## src/rtl/fetch_stage_pkg.sv

```systemverilog
// fetch_stage_pkg: shared definitions for the 16-bit CPU fetch path.
//   - default RAM word-address width and machine word width
//   - instruction word-0 field positions (opcode / register number) and
//     helpers that slice them
//   - opcode constants
//   - fetch FSM state encodings
package fetch_stage_pkg;

  localparam int ADDR_W_DEF = 10;
  localparam int WORD_W     = 16;

  // Word 0 layout: opcode in the high byte, register number in the low byte.
  localparam int OP_MSB  = 15;
  localparam int OP_LSB  = 8;
  localparam int REG_MSB = 7;
  localparam int REG_LSB = 0;

  typedef enum logic [7:0] {
    OP_JMP      = 8'h01,
    OP_JZ       = 8'h02,
    OP_CALL     = 8'h03,
    OP_RET      = 8'h04,
    OP_LOADI    = 8'h05,
    OP_REG2RAM  = 8'h06,
    OP_RAM2REG  = 8'h07,
    OP_ADD      = 8'h08,
    OP_SUB      = 8'h09,
    OP_LOOPEQ   = 8'h0A
  } opcode_t;

  typedef enum logic [1:0] {
    ST_REQ0 = 2'd0,  // port idle, or issuing word 0
    ST_REQ1 = 2'd1,  // capture word 0, issue word 1
    ST_PUSH = 2'd2   // capture word 1, push entry
  } fetch_state_t;

  function automatic logic [7:0] word_op(input logic [WORD_W-1:0] w);
    return w[OP_MSB:OP_LSB];
  endfunction

  function automatic logic [7:0] word_regnum(input logic [WORD_W-1:0] w);
    return w[REG_MSB:REG_LSB];
  endfunction

endpackage

```

## src/rtl/fetch_stage_fifo.sv

```systemverilog
// fetch_fifo: synchronous FIFO holding decoded instructions.
// Ports:
//   clka, rst        clock, asynchronous active-high reset
//   flush            empty the FIFO at the next edge (wins over push/pop)
//   push, push_data  write one entry; accepted when not full or when a pop
//                    happens in the same cycle
//   pop              drop the head entry (ignored when empty)
//   head_data        current head entry
//   empty, count     occupancy status
// DEPTH must be a power of two so the pointers wrap naturally.
module fetch_fifo #(
  parameter  int WIDTH = 42,
  parameter  int DEPTH = 2,
  localparam int PTR_W = $clog2(DEPTH),
  localparam int CNT_W = PTR_W + 1
) (
  input  logic             clka,
  input  logic             rst,
  input  logic             flush,
  input  logic             push,
  input  logic [WIDTH-1:0] push_data,
  input  logic             pop,
  output logic [WIDTH-1:0] head_data,
  output logic             empty,
  output logic [CNT_W-1:0] count
);

  logic [WIDTH-1:0] mem_q [DEPTH];
  logic [WIDTH-1:0] mem_d [DEPTH];
  logic [PTR_W-1:0] wr_ptr_q, wr_ptr_d;
  logic [PTR_W-1:0] rd_ptr_q, rd_ptr_d;
  logic [CNT_W-1:0] count_q, count_d;
  logic             do_push, do_pop;

  always_comb begin
    do_pop   = pop && (count_q != '0);
    do_push  = push && ((count_q != CNT_W'(DEPTH)) || do_pop);
    mem_d    = mem_q;
    wr_ptr_d = wr_ptr_q;
    rd_ptr_d = rd_ptr_q;
    count_d  = count_q;
    if (flush) begin
      wr_ptr_d = '0;
      rd_ptr_d = '0;
      count_d  = '0;
    end else begin
      if (do_push) begin
        mem_d[wr_ptr_q] = push_data;
        wr_ptr_d        = wr_ptr_q + PTR_W'(1);
      end
      if (do_pop) begin
        rd_ptr_d = rd_ptr_q + PTR_W'(1);
      end
      case ({do_push, do_pop})
        2'b10:   count_d = count_q + CNT_W'(1);
        2'b01:   count_d = count_q - CNT_W'(1);
        default: count_d = count_q;
      endcase
    end
  end

  // Storage is cleared too so the head fields read as zero out of reset.
  always_ff @(posedge clka or posedge rst) begin
    if (rst) begin
      for (int i = 0; i < DEPTH; i++) mem_q[i] <= '0;
      wr_ptr_q <= '0;
      rd_ptr_q <= '0;
      count_q  <= '0;
    end else begin
      mem_q    <= mem_d;
      wr_ptr_q <= wr_ptr_d;
      rd_ptr_q <= rd_ptr_d;
      count_q  <= count_d;
    end
  end

  assign head_data = mem_q[rd_ptr_q];
  assign empty     = (count_q == '0);
  assign count     = count_q;

endmodule

```

## src/rtl/fetch_stage.sv

```systemverilog
// fetch_stage: instruction fetch for the 16-bit CPU.
// Owns RAM port B, fetches two-word instructions into a small FIFO, shares
// the port with execute-stage data loads, and handles jump redirects.
// Ports:
//   clka, rst                      clock, asynchronous active-high reset
//   mem_en, mem_addr, mem_rdata    RAM port B (read data one cycle after edge)
//   out_valid, out_ready           instruction handshake to execute
//   out_op, out_regnum, out_imm,
//   out_pc                         head instruction fields, pc of word 0
//   redirect, redirect_pc          jump: flush and refetch from redirect_pc
//   dreq_valid, dreq_addr,
//   dreq_ready                     data-load request, accepted when port free
//   dresp_valid, dresp_data        data-load result, one cycle after accept
module fetch_stage #(
  parameter int ADDR_W     = fetch_stage_pkg::ADDR_W_DEF,
  parameter int FIFO_DEPTH = 2
) (
  input  logic              clka,
  input  logic              rst,
  output logic              mem_en,
  output logic [ADDR_W-1:0] mem_addr,
  input  logic [15:0]       mem_rdata,
  output logic              out_valid,
  input  logic              out_ready,
  output logic [7:0]        out_op,
  output logic [7:0]        out_regnum,
  output logic [15:0]       out_imm,
  output logic [ADDR_W-1:0] out_pc,
  input  logic              redirect,
  input  logic [ADDR_W-1:0] redirect_pc,
  input  logic              dreq_valid,
  input  logic [ADDR_W-1:0] dreq_addr,
  output logic              dreq_ready,
  output logic              dresp_valid,
  output logic [15:0]       dresp_data
);

  import fetch_stage_pkg::*;

  localparam int ENTRY_W = 8 + 8 + WORD_W + ADDR_W;
  localparam int CNT_W   = $clog2(FIFO_DEPTH) + 1;

  fetch_state_t      state_q, state_d;
  logic [ADDR_W-1:0] fetch_pc_q, fetch_pc_d;
  logic [WORD_W-1:0] word0_q, word0_d;
  logic              dresp_valid_q, dresp_valid_d;

  logic [CNT_W-1:0]   fifo_count;
  logic               fifo_empty;
  logic [ENTRY_W-1:0] fifo_head;
  logic [ENTRY_W-1:0] push_data;
  logic               push, pop, in_push;
  logic [CNT_W:0]     cnt_next;
  logic               start_ok;

  assign pop       = out_valid && out_ready;
  assign in_push   = (state_q == ST_PUSH);
  assign push      = in_push && !redirect;
  assign push_data = {word_op(word0_q), word_regnum(word0_q), mem_rdata, fetch_pc_q};

  // Occupancy after this cycle's push/pop; a new instruction may only be
  // started when it is guaranteed a slot.
  assign cnt_next = {1'b0, fifo_count} + {{CNT_W{1'b0}}, in_push}
                  - {{CNT_W{1'b0}}, pop};
  assign start_ok = (cnt_next < (CNT_W + 1)'(FIFO_DEPTH));

  always_comb begin
    state_d       = state_q;
    fetch_pc_d    = fetch_pc_q;
    word0_d       = word0_q;
    mem_en        = 1'b0;
    mem_addr      = fetch_pc_q;
    dreq_ready    = 1'b0;
    case (state_q)
      ST_REQ0: begin
        // A pending load takes the port ahead of a new fetch.
        if (dreq_valid) begin
          dreq_ready = 1'b1;
          mem_en     = 1'b1;
          mem_addr   = dreq_addr;
        end else if (start_ok) begin
          mem_en  = 1'b1;
          state_d = ST_REQ1;
        end
      end
      ST_REQ1: begin
        word0_d  = mem_rdata;
        mem_en   = 1'b1;
        mem_addr = fetch_pc_q + ADDR_W'(1);
        state_d  = ST_PUSH;
      end
      ST_PUSH: begin
        fetch_pc_d = fetch_pc_q + ADDR_W'(2);
        if (start_ok) begin
          // Look-ahead: issue the next word 0 while pushing this entry.
          mem_en   = 1'b1;
          mem_addr = fetch_pc_q + ADDR_W'(2);
          state_d  = ST_REQ1;
        end else begin
          state_d = ST_REQ0;
          if (dreq_valid) begin
            dreq_ready = 1'b1;
            mem_en     = 1'b1;
            mem_addr   = dreq_addr;
          end
        end
      end
      default: state_d = ST_REQ0;
    endcase
    // Redirect overrides everything; any read issued now would be stale.
    if (redirect) begin
      dreq_ready = 1'b0;
      mem_en     = 1'b0;
      state_d    = ST_REQ0;
      fetch_pc_d = redirect_pc;
    end
    dresp_valid_d = dreq_ready;
  end

  always_ff @(posedge clka or posedge rst) begin
    if (rst) begin
      state_q       <= ST_REQ0;
      fetch_pc_q    <= '0;
      word0_q       <= '0;
      dresp_valid_q <= 1'b0;
    end else begin
      state_q       <= state_d;
      fetch_pc_q    <= fetch_pc_d;
      word0_q       <= word0_d;
      dresp_valid_q <= dresp_valid_d;
    end
  end

  fetch_fifo #(
    .WIDTH (ENTRY_W),
    .DEPTH (FIFO_DEPTH)
  ) u_fifo (
    .clka      (clka),
    .rst       (rst),
    .flush     (redirect),
    .push      (push),
    .push_data (push_data),
    .pop       (pop),
    .head_data (fifo_head),
    .empty     (fifo_empty),
    .count     (fifo_count)
  );

  assign out_valid = !fifo_empty;
  assign {out_op, out_regnum, out_imm, out_pc} = fifo_head;
  assign dresp_valid = dresp_valid_q;
  assign dresp_data  = mem_rdata;

endmodule
```

## config.mk

```make
export PLATFORM = asap7
export DESIGN_NAME = fetch_stage
export DESIGN_NICKNAME = d
export VERILOG_FILES = /design/src/rtl/fetch_stage_pkg.sv /design/src/rtl/fetch_stage_fifo.sv /design/src/rtl/fetch_stage.sv
export SDC_FILE = /design/constraint.sdc
export NUM_CORES = 1
export LEC_CHECK = 0
export ABC_AREA = 1
export BUFFER_PORTS_ARGS = -buffer_cell BUFx4_ASAP7_75t_R
export CAP_MARGIN = 0
export CORE_MARGIN = 1
export CORE_UTILIZATION = 50
export CORNER = BC
export DETAILED_ROUTE_END_ITERATION = 8
export GPL_ROUTABILITY_DRIVEN = 0
export PLACE_DENSITY = 0.73
export SKIP_LAST_GASP = 1
export SLEW_MARGIN = 0
export SYNTH_ARGS = -nofsm -noshare
export SYNTH_HDL_FRONTEND = slang
export SYNTH_SLANG_ARGS = --single-unit
```

## constraint.sdc

```tcl
# times in ps, capacitances in fF
create_clock -name clka -period 260 [get_ports clka]
set_input_delay 0 -clock clka [delete_from_list [all_inputs] [get_ports clka]]
set_output_delay 0 -clock clka [all_outputs]
set_load 1 [all_outputs]
```

==> flow_summary.toml, run 1 <==
[floorplanning]
initial_core_util = 0.508
dieArea_um2 = 254
rows = 51
io_pins = 113
die_x_um = 15.9
fp.dieH_um = 15.9
core_area_um2 = 191

[pwr]
swShare = 0.329
power.density_nw_per_um2 = 26700
p_seq_frac = 0.340
power_frac_comb = 0.427
max-vdd-ir-drop_mv = 7.41
leakage_nw = 64.3
internal-power_mw = 2.33
pwr-share-clk = 0.233
netSwitchingPower_mw = 1.14

[timing]
hold_ws_ps = 2.56
grt_setup_unrepaired = "yes"
clock_skew_ps = 3.53
clock.fmax_mhz = 3950
final.period_utilization = 0.975
worst_slack_ps = 6.59
slew_headroom = 0.475
fin_crit_ps = 253
hold_violations = 0
slew_violations = 0
setup_viol = 0
tightest_slew_ps = 168

[routing]
via_count = 7429
drt_iter0_drc = 135
m4_wirelength_um = 207
drt-vias-per-instance = 6.24
wl_per_cell_um = 1.76
wl_m3_mm = 1.03
dr.pass1.iters = 5
antenna_left = 0
m2_length_um = 769
wirelength_mm = 2.09
drc = 0

[global_route]
grt_usage = 0.104
grt-ovfl-total = 0
grt_pass1_wl_mm = 3.34
grt_max_degree = 91
grt_pass1_vias = 6984

[critical_path]
crit_buf_inv = 4
path_class = "reg2out"
reg2reg_depth = 9
crit_chain = "BUFx3 > INVx1 > NOR2x2 > NOR2x1 > INVx1 > NAND2x2 > OAI21x1 > AOI21x1 > NAND2x1 > BUFx4"
reg2reg_from = "state_q[1]$_DFFE_PP0P_"
timing.rr.end = "u_fifo.mem_q[25]$_DFFE_PP0P_"
critical-path-top-delay-family = "buffers and inverters"
critPathMaxFanout = 8
path_common_cell = "INVx1"
cp_slowest_cell = "DFFASRHQNx1"
crit_path_max_incr_delay_ps = 42
required_ps = 260
worstSetupStartpointType = "register"
end_kind = "output port"
critPathArrivalTime_ps = 253
reg2reg_slack_ps = 15

[clocking]
clkTransAtPathRegs_ps = 11
cts_sinks = 117
tritoncts = "built"
cts_buffers = 17
clockBufferDepth = 2
htreeDepth = 4
root_buffer = "BUFx4"
clk_latency_ps = 61

[synth]
yosysTopAreaCell = "DFFASRHQNx1"
synth-async-reset-ratio = 1.00
syn-cell-area_um2 = 97.1
synthDistinctLibCells = 31
synth.most_common_cell = "NOR2x1"
synth_cells = 720
synth_top_area_frac = 0.457
synth_area_leaders = "DFFASRHQNx1, NOR2x1, AO21x1"
ys_seq_area_frac = 0.457
ys_warn_count = 1
syn_avg_cell_area_um2 = 0.135
ys_ff_latch = 117
ys_top_cells_by_count = "NOR2x1, AO21x1, DFFASRHQNx1, INVx1, NAND2x1"
ys.flop_type = "DFFASRHQNx1"

[finish]
drive_gt1_frac = 0.348
syn_to_final_growth_pct = 33.8
nNetsFinal = 1117
insertedDiodeCount = 0

[outcome]
status = "completed"

[placed_design]
dp_hpwl_mm = 1.35
place_ws_ps = 26.0
port-buffer-count = 112

[worst_hold_path]
worstHoldPathType = "in2async"

[flow_run]
cap_violations = 0
==> state kept, by name, indices dropped and copies added, names as in the netlist <==
name / count
u_fifo.rd_ptr_q: 1
u_fifo.count: 2
u_fifo.wr_ptr_q: 1
dresp_valid: 1
fetch_pc_q: 10
state_q: 2
u_fifo.mem_q: 84
word0_q: 16
==> final cells by class <==
class / count / area (um^2)
Fill cell: 1028 / 61.2
Sequential cell: 117 / 44.4
Multi-Input combinational cell: 453 / 43.4
Timing Repair Buffer: 279 / 24.5
Tie cell: 117 / 5.12
Clock buffer: 23 / 4.53
Inverter: 91 / 4.10
Tap cell: 102 / 2.97
Clock inverter: 9 / 0.962
==> metal layers <==
layer,share of wire,vias to the layer above,track usage
M7,0,-,0
M6,0,0,0
M5,0.039,0,0.0285
M4,0.099,106,0.0319
M3,0.49,456,0.207
M2,0.37,4011,0.242
M1,-,2856,-
==> worst max path at each step <==
stage / from / to / depth (start not counted)
after global placement: state_q[1]$_DFFE_PP0P_ / u_fifo.mem_q[51]$_DFFE_PP0P_ / 8
after global routing: state_q[0]$_DFFE_PP0P_ / mem_addr[8] / 10
after CTS: fetch_pc_q[1]$_DFFE_PP0P_ / mem_addr[8] / 8
final: state_q[0]$_DFFE_PP0P_ / mem_addr[8] / 10
after floorplan: rst / dresp_valid$_DFF_PP0_ / 1
after detailed placement: state_q[1]$_DFFE_PP0P_ / u_fifo.mem_q[80]$_DFFE_PP0P_ / 8
==> what timing repair did <==
action                                 in CTS  in global routing
gates resized for setup                     8                  3
setup endpoints to repair                  10                  9
pin swaps                                   1                  3
cloned                                      0                  0
endpoints found under the hold margin     182                  0
hold buffers                              133                  0
setup buffers                               1                 16
==> tightest hold or removal path, delay by kind of cell <==
kind	cells	cell delay (ps)
buffers and inverters	7	84
==> power groups by stage <==
stage          clock network, mW  logic, mW  registers (mW)
2_1_floorplan                  0      0.982            1.16
3_3_place_gp                   0       1.35            1.19
3_5_place_dp                   0       1.36            1.19
4_1_cts                    0.813       1.46            1.18
5_1_grt                    0.835       1.56            1.19
6_report                   0.808       1.48            1.18
==> placed cells by master (no fill, tap or decap) <==
cell / count
TIEHIx1: 117
BUFx3: 28
XNOR2x2: 1
OA21x2: 5
BUFx6f: 6
NOR2x2: 6
OAI22x1: 1
NAND3x2: 1
AO221x1: 1
BUFx10: 16
BUFx8: 4
INVx3: 7
NOR3x1: 2
INVx1: 85
AND2x2: 7
NAND2x1: 38
OA211x2: 2
DFFASRHQNx1: 117
NAND3x1: 3
AO22x1: 7
AOI22x1: 3
CKINVDCx5p33: 1
BUFx4: 113
INVx4: 2
AO21x2: 30
AOI21x1: 17
AND3x1: 6
BUFx2: 133
NAND2x2: 5
OAI21x1: 17
NOR2x1: 166
AO21x1: 129
XOR2x2: 5
BUFx12: 2
OR4x1: 1
INVx2: 4
INVx5: 1
==> through the flow <==
stage                     instances  TNS [ps]  cell area [um^2]   util  total power, mW
after floorplan                 836         0               102      -             2.14
after global placement         1009         0               113  0.589             2.54
after detailed placement       1009         0               113  0.589             2.55
after CTS                      1175         0               128  0.672             3.45
after global routing           1191     -7.19               130  0.680             3.58
final                          1191         0               130  0.680             3.47
==> kinds of logic (layout without fill, tap and decap cells) <==
logic type / Yosys count / in the layout / synth area share
AOI/OAI and AO/OA: 212 / 212 / 0.213
xor gates and xnor gates: 6 / 6 / 0.00991
buffers and inverters: 149 / 402 / 0.100
DFF: 117 / 117 / 0.457
other: 1 / 117 / 0.000451
and+or+nand+nor: 235 / 235 / 0.219
(Power assumes the default switching activity.)
==> run 2: changes to the inputs <==
--- a/config.mk
+++ b/config.mk
@@ -8,6 +8,7 @@
 export ABC_AREA = 1
 export BUFFER_PORTS_ARGS = -buffer_cell BUFx4_ASAP7_75t_R
 export CAP_MARGIN = 0
+export CORE_ASPECT_RATIO = 0.9
 export CORE_MARGIN = 1
 export CORE_UTILIZATION = 50
 export CORNER = BC
==> run 2 against run 1 <==
Against the previous run:
- count of clock-buffer cells in the layout down 4
- sequential power about the same
- hold slack better by 1.4 ps
- clock power down 5.2%
- total power down 1.6%
- maximum frequency up 0.37%
- sequential share of layout area up 0.16 points
- via count down 1.3%
- register-to-register slack worse by 3 ps
- non-clock buffer count down 1
- combinational power about the same
- clock skew up 0.73 ps
- critical path type unchanged
==> flow_summary.toml, run 2 (same netlist as run 1, synthesis figures left out) <==
[timing]
hold_ws_ps = 3.95
setup_viol = 0
clock_skew_ps = 4.26
slew_violations = 0
fin_crit_ps = 252
hold_violations = 0
slew_headroom = 0.527
grt_setup_unrepaired = "no"
clock.fmax_mhz = 3960
final.period_utilization = 0.971
final.setup.tns_ps = 0
worst_slack_ps = 7.52
tightest_slew_ps = 151

[pwr]
max-vdd-ir-drop_mv = 7.68
power.density_nw_per_um2 = 26400
p_total_mw = 3.41
leakage_nw = 64.2

[clocking]
clk_latency_ps = 63
clkTransAtPathRegs_ps = 12
root_buffer = "BUFx4"
htreeDepth = 4
clockBufferDepth = 2
cts_sinks = 117
tritoncts = "built"
cts_buffers = 17

[finish]
num-fill-cells = 1067
reg_top3 = "u_fifo.mem_q (84), word0_q (16), fetch_pc_q (10)"
syn_to_final_growth_pct = 33.2
postLayoutCoreUtil = 0.682
final_common_cell = "NOR2x1"
ff_latch_area_um2 = 44.4
largest_reg_flops = 84
final_cell_mix = "NOR2x1, BUFx2, AO21x1, DFFASRHQNx1, TIEHIx1"
nNetsFinal = 1116
drive_gt1_frac = 0.350
multi_input_area_um2 = 43.5
insertedDiodeCount = 0
top_register = "u_fifo.mem_q"

[routing]
dr.pass1.iters = 4
wl_per_cell_um = 1.74
m2_length_um = 840
antenna_left = 0
top_layer_used = "M5"
wl_m3_um = 935
m4_wirelength_um = 216
drt-vias-per-instance = 6.19
via_count = 7331
wirelength_mm = 2.06
drc = 0
drt_iter0_drc = 162

[flow_run]
cap_violations = 0

[critical_path]
critical-path-top-delay-family = "simple AND/OR/NAND/NOR gates"
worstSetupStartpointType = "register"
crit_chain = "NOR2x2 > NAND2x1 > NOR2x1 > NAND2x1 > NOR2x1 > OAI21x1 > NAND2x1 > BUFx4"
end_kind = "output port"
critPathArrivalTime_ps = 252
crit_buf_inv = 1
path_common_cell = "NAND2x1"
required_ps = 260
cp_slowest_cell = "DFFASRHQNx1"
path_class = "reg2out"
critPathMaxFanout = 5
crit_path_max_incr_delay_ps = 51

[placed_design]
place_ws_ps = 24.9
dp_hpwl_mm = 1.35
port-buffer-count = 112

[floorplanning]
initial_core_util = 0.512
fp.dieH_um = 15.2
dieArea_um2 = 254
io_pins = 113
die_x_um = 16.7
core_area_um2 = 190
rows = 48

[outcome]
status = "completed"

[worst_hold_path]
worstHoldPathType = "in2reg"

[global_route]
grt_max_degree = 57
grt_usage = 0.101
grt_pass1_vias = 6803
grt_pass1_wl_mm = 3.31
grt-ovfl-total = 0
==> run 2: worst paths after layout <==
check,from,to,slack [ps],cells after the start
min reg2reg,word0_q[4]$_DFFE_PP0P_,u_fifo.mem_q[30]$_DFFE_PP0P_,50,2
max reg2reg,state_q[0]$_DFFE_PP0P_,u_fifo.mem_q[16]$_DFFE_PP0P_,12,9
max,fetch_pc_q[1]$_DFFE_PP0P_,mem_addr[8],8,8
min,redirect_pc[9],fetch_pc_q[9]$_DFFE_PP0P_,4,7
max in group asynchronous,rst,u_fifo.mem_q[42]$_DFFE_PP0P_,187,7
min in group asynchronous,rst,state_q[1]$_DFFE_PP0P_,7,6
==> run 2: report_power, final <==
group	leakage, nW	internal, mW	total [mW]	switching, mW
clock network	4.48	0.437	0.766	0.329
registers	13.6	0.969	1.17	0.203
logic	46.2	0.848	1.47	0.624
==> run 2: metal layers <==
metal | vias up | track usage
M3 | 441 | 0.187
M2 | 3964 | 0.255
M7 | - | 0
M5 | 0 | 0.0272
M6 | 0 | 0
M4 | 72 | 0.0300
M1 | 2854 | -
==> run 2: tightest hold or removal path: stages <==
cell and delay, ps:
BUFx2 10, BUFx4 17, BUFx2 13, AOI22x1 7, BUFx2 13, NAND2x1 5
BUFx2 12
==> run 2: what timing repair did <==
item,CTS,global route
gates resized for setup,7,7
hold buffers,133,0
pin swaps,1,5
endpoints found under the setup margin,10,9
hold endpoints to repair,114,0
setup buffers,3,14
==> run 2: final cells by class <==
class	instances	area share
clock buffers	19	0.0292
inverters	91	0.0319
tie cells	117	0.0396
clock inverters	13	0.00913
repair buffers	278	0.189
well taps	96	0.0216
multi-input cells	453	0.336
flip-flops and latches	117	0.343
==> run 2: stage by stage <==
step                instance area [um^2]  instances
CTS                                  128       1170
finish                               129       1184
detailed placement                   113       1002
global route                         129       1184
global placement                     113       1002
floorplan                            102        836
==> run 3: changes to the inputs <==
--- a/config.mk
+++ b/config.mk
@@ -15,8 +15,11 @@
 export DETAILED_ROUTE_END_ITERATION = 8
 export GPL_ROUTABILITY_DRIVEN = 0
 export PLACE_DENSITY = 0.73
+export SKIP_CTS_REPAIR_TIMING = 1
 export SKIP_LAST_GASP = 1
 export SLEW_MARGIN = 0
 export SYNTH_ARGS = -nofsm -noshare
 export SYNTH_HDL_FRONTEND = slang
+export SYNTH_HIERARCHICAL = 1
+export SYNTH_MINIMUM_KEEP_SIZE = 0
 export SYNTH_SLANG_ARGS = --single-unit
==> run 3 against run 2 <==
Against the previous run:
- the run now ends with setup timing unresolved
- final cell count grew 4.1%
- clock skew shrank 0.53 ps
- wire length grew 7.9%
- setup slack lost 7.7 ps
- largest cell class is now multi-input gates
==> flow_summary.toml, run 3 <==
[outcome]
status = "complete, but fails checks"
violations = "setup timing"

[synth]
synth_area_leaders = "DFFASRHQNx1, OAI21x1, AO21x1"
ys.flop_type = "DFFASRHQNx1"
ys_warn_count = 33
yosysTopAreaCell = "DFFASRHQNx1"
ys_seq_area_frac = 0.436
synthDistinctLibCells = 33
ys_ff_latch = 117
syn-cell-area_um2 = 102
synth-async-reset-ratio = 1.00
synth_cells = 776
synth_top_area_frac = 0.436
synth.most_common_cell = "INVx1"
syn_avg_cell_area_um2 = 0.131
ys_top_cells_by_count = "INVx1, DFFASRHQNx1, AO21x1, OAI21x1, NOR2x1"

[routing]
drt-vias-per-instance = 6.45
drc = 0
m2_length_um = 861
dr.pass1.iters = 3
drt_iter0_drc = 182
wl_per_cell_um = 1.80
wirelength_mm = 2.22
antenna_left = 0
m4_wirelength_um = 253
wl_m3_mm = 1.04
via_count = 7942

[finish]
nNetsFinal = 1163
insertedDiodeCount = 0
fin_area_um2 = 134
largest_reg_flops = 84
top_register = "u_fifo/mem_q"
reg_top3 = "u_fifo/mem_q (84), word0_q (16), fetch_pc_q (10)"
final_common_cell = "BUFx2"
final_cell_mix = "BUFx2, INVx1, DFFASRHQNx1, TIEHIx1, AO21x1"
drive_gt1_frac = 0.307
num-fill-cells = 1023
syn_to_final_growth_pct = 32.0

[timing]
final.period_utilization = 1.00
fin_crit_ps = 260
slew_violations = 0
setup_viol = 1
hold_violations = 0
grt_setup_unrepaired = "yes"
clock_skew_ps = 3.73
tightest_slew_ps = 206
worst_slack_ps = -0.214
clock.fmax_mhz = 3840
final.setup.tns_ps = -0.214
slew_headroom = 0.357

[floorplanning]
io_pins = 113
dieArea_um2 = 265
core_area_um2 = 199
rows = 49
initial_core_util = 0.513
fp.dieH_um = 15.5
die_x_um = 17.0

[critical_path]
path_class = "reg2out"
critPathArrivalTime_ps = 260
timing.rr.end = "u_fifo/mem_q[3]$_DFFE_PP0P_"
worstSetupStartpointType = "register"
reg2reg_from = "u_fifo/count[0]$_DFFE_PP0P_"
end_kind = "output port"
required_ps = 260
critPathMaxFanout = 5
reg2reg_slack_ps = 4
reg2reg_depth = 11

[pwr]
leakage_nw = 71.0
max-vdd-ir-drop_mv = 6.18
p_total_mw = 2.58
power.density_nw_per_um2 = 19200

[global_route]
grt-ovfl-total = 0
grt_pass1_vias = 6664
grt_max_degree = 87
grt_pass1_wl_mm = 3.31
grt_usage = 0.0966

[clocking]
root_buffer = "BUFx4"
tritoncts = "built"
clkTransAtPathRegs_ps = 11
htreeDepth = 4
clk_latency_ps = 62
cts_sinks = 117
clockBufferDepth = 2
cts_buffers = 17

[worst_hold_path]
worstHoldPathType = "in2async"

[placed_design]
dp_hpwl_mm = 1.48
port-buffer-count = 112
place_area_um2 = 118

[flow_run]
cap_violations = 0
-- run 3: final cells by class --
type,instances,area [um^2],area share
Clock buffer,25,4.48,0.0333
Clock inverter,6,0.510,0.00380
Inverter,138,6.40,0.0476
Multi-Input combinational cell,456,46.1,0.343
Sequential cell,117,44.4,0.330
Tap cell,98,2.86,0.0213
Tie cell,117,5.12,0.0381
Timing Repair Buffer,275,24.6,0.183
-- run 3: how the worst max path moves through the flow --
stage,startpoint,end,slack (ps)
after floorplan,state_q[1]$_DFFE_PP0P_,u_fifo/mem_q[49]$_DFFE_PP0P_,24
after global placement,u_fifo/count[1]$_DFFE_PP0P_,u_fifo/mem_q[35]$_DFFE_PP0P_,21
after detailed placement,u_fifo/count[1]$_DFFE_PP0P_,u_fifo/mem_q[35]$_DFFE_PP0P_,19
after CTS,fetch_pc_q[1]$_DFFE_PP0P_,mem_addr[6],-19
after global routing,u_fifo/count[1]$_DFFE_PP0P_,mem_addr[2],-14
final,u_fifo/count[1]$_DFFE_PP0P_,mem_addr[3],-0.2
-- run 3: critical path, cell delays in order (launching register included) --
cell         delay, ps
DFFASRHQNx1         42
AND2x2              19
INVx3                6
NAND2x2             14
INVx3               10
AOI21x1             13
INVx1                9
AOI21x1             14
AOI21x1             23
INVx2               21
OAI21x1             10
BUFx4f              14
-- run 3: kinds of logic after synthesis --
logic type,count (synthesis),synth area share
AOI/OAI and AO/OA,259,0.268
buffers and inverters,201,0.112
and+or+nand+nor,191,0.174
DFF,117,0.436
xor gates and xnor gates,6,0.00945
other,2,0.000859
-- run 3: layer usage --
| layer | track usage | vias up | part of all wire |
|---|---|---|---|
| M7 | 0 | - | 0 |
| M6 | 0 | 0 | 0 |
| M5 | 0.0285 | 0 | 0.030 |
| M4 | 0.0369 | 83 | 0.11 |
| M3 | 0.164 | 544 | 0.47 |
| M2 | 0.253 | 4302 | 0.39 |
| M1 | - | 3013 | - |
-- run 3: report_power, final --
part	internal [mW]	total (mW)	switching (mW)
clock	0.481	0.773	0.292
sequential	0.759	0.833	0.0733
combinational	0.499	0.975	0.476
-- run 3: metrics by stage --
stage	cells	hold slack [ps]	setup WS, ps	util
after global routing	1232	0.845	-13.6	0.677
after global placement	1057	19.7	21.4	0.595
after floorplan	891	1.44	24.3	-
after CTS	1088	-46.4	-18.8	0.620
after detailed placement	1057	19.8	19.3	0.595
final	1232	0.703	-0.214	0.677
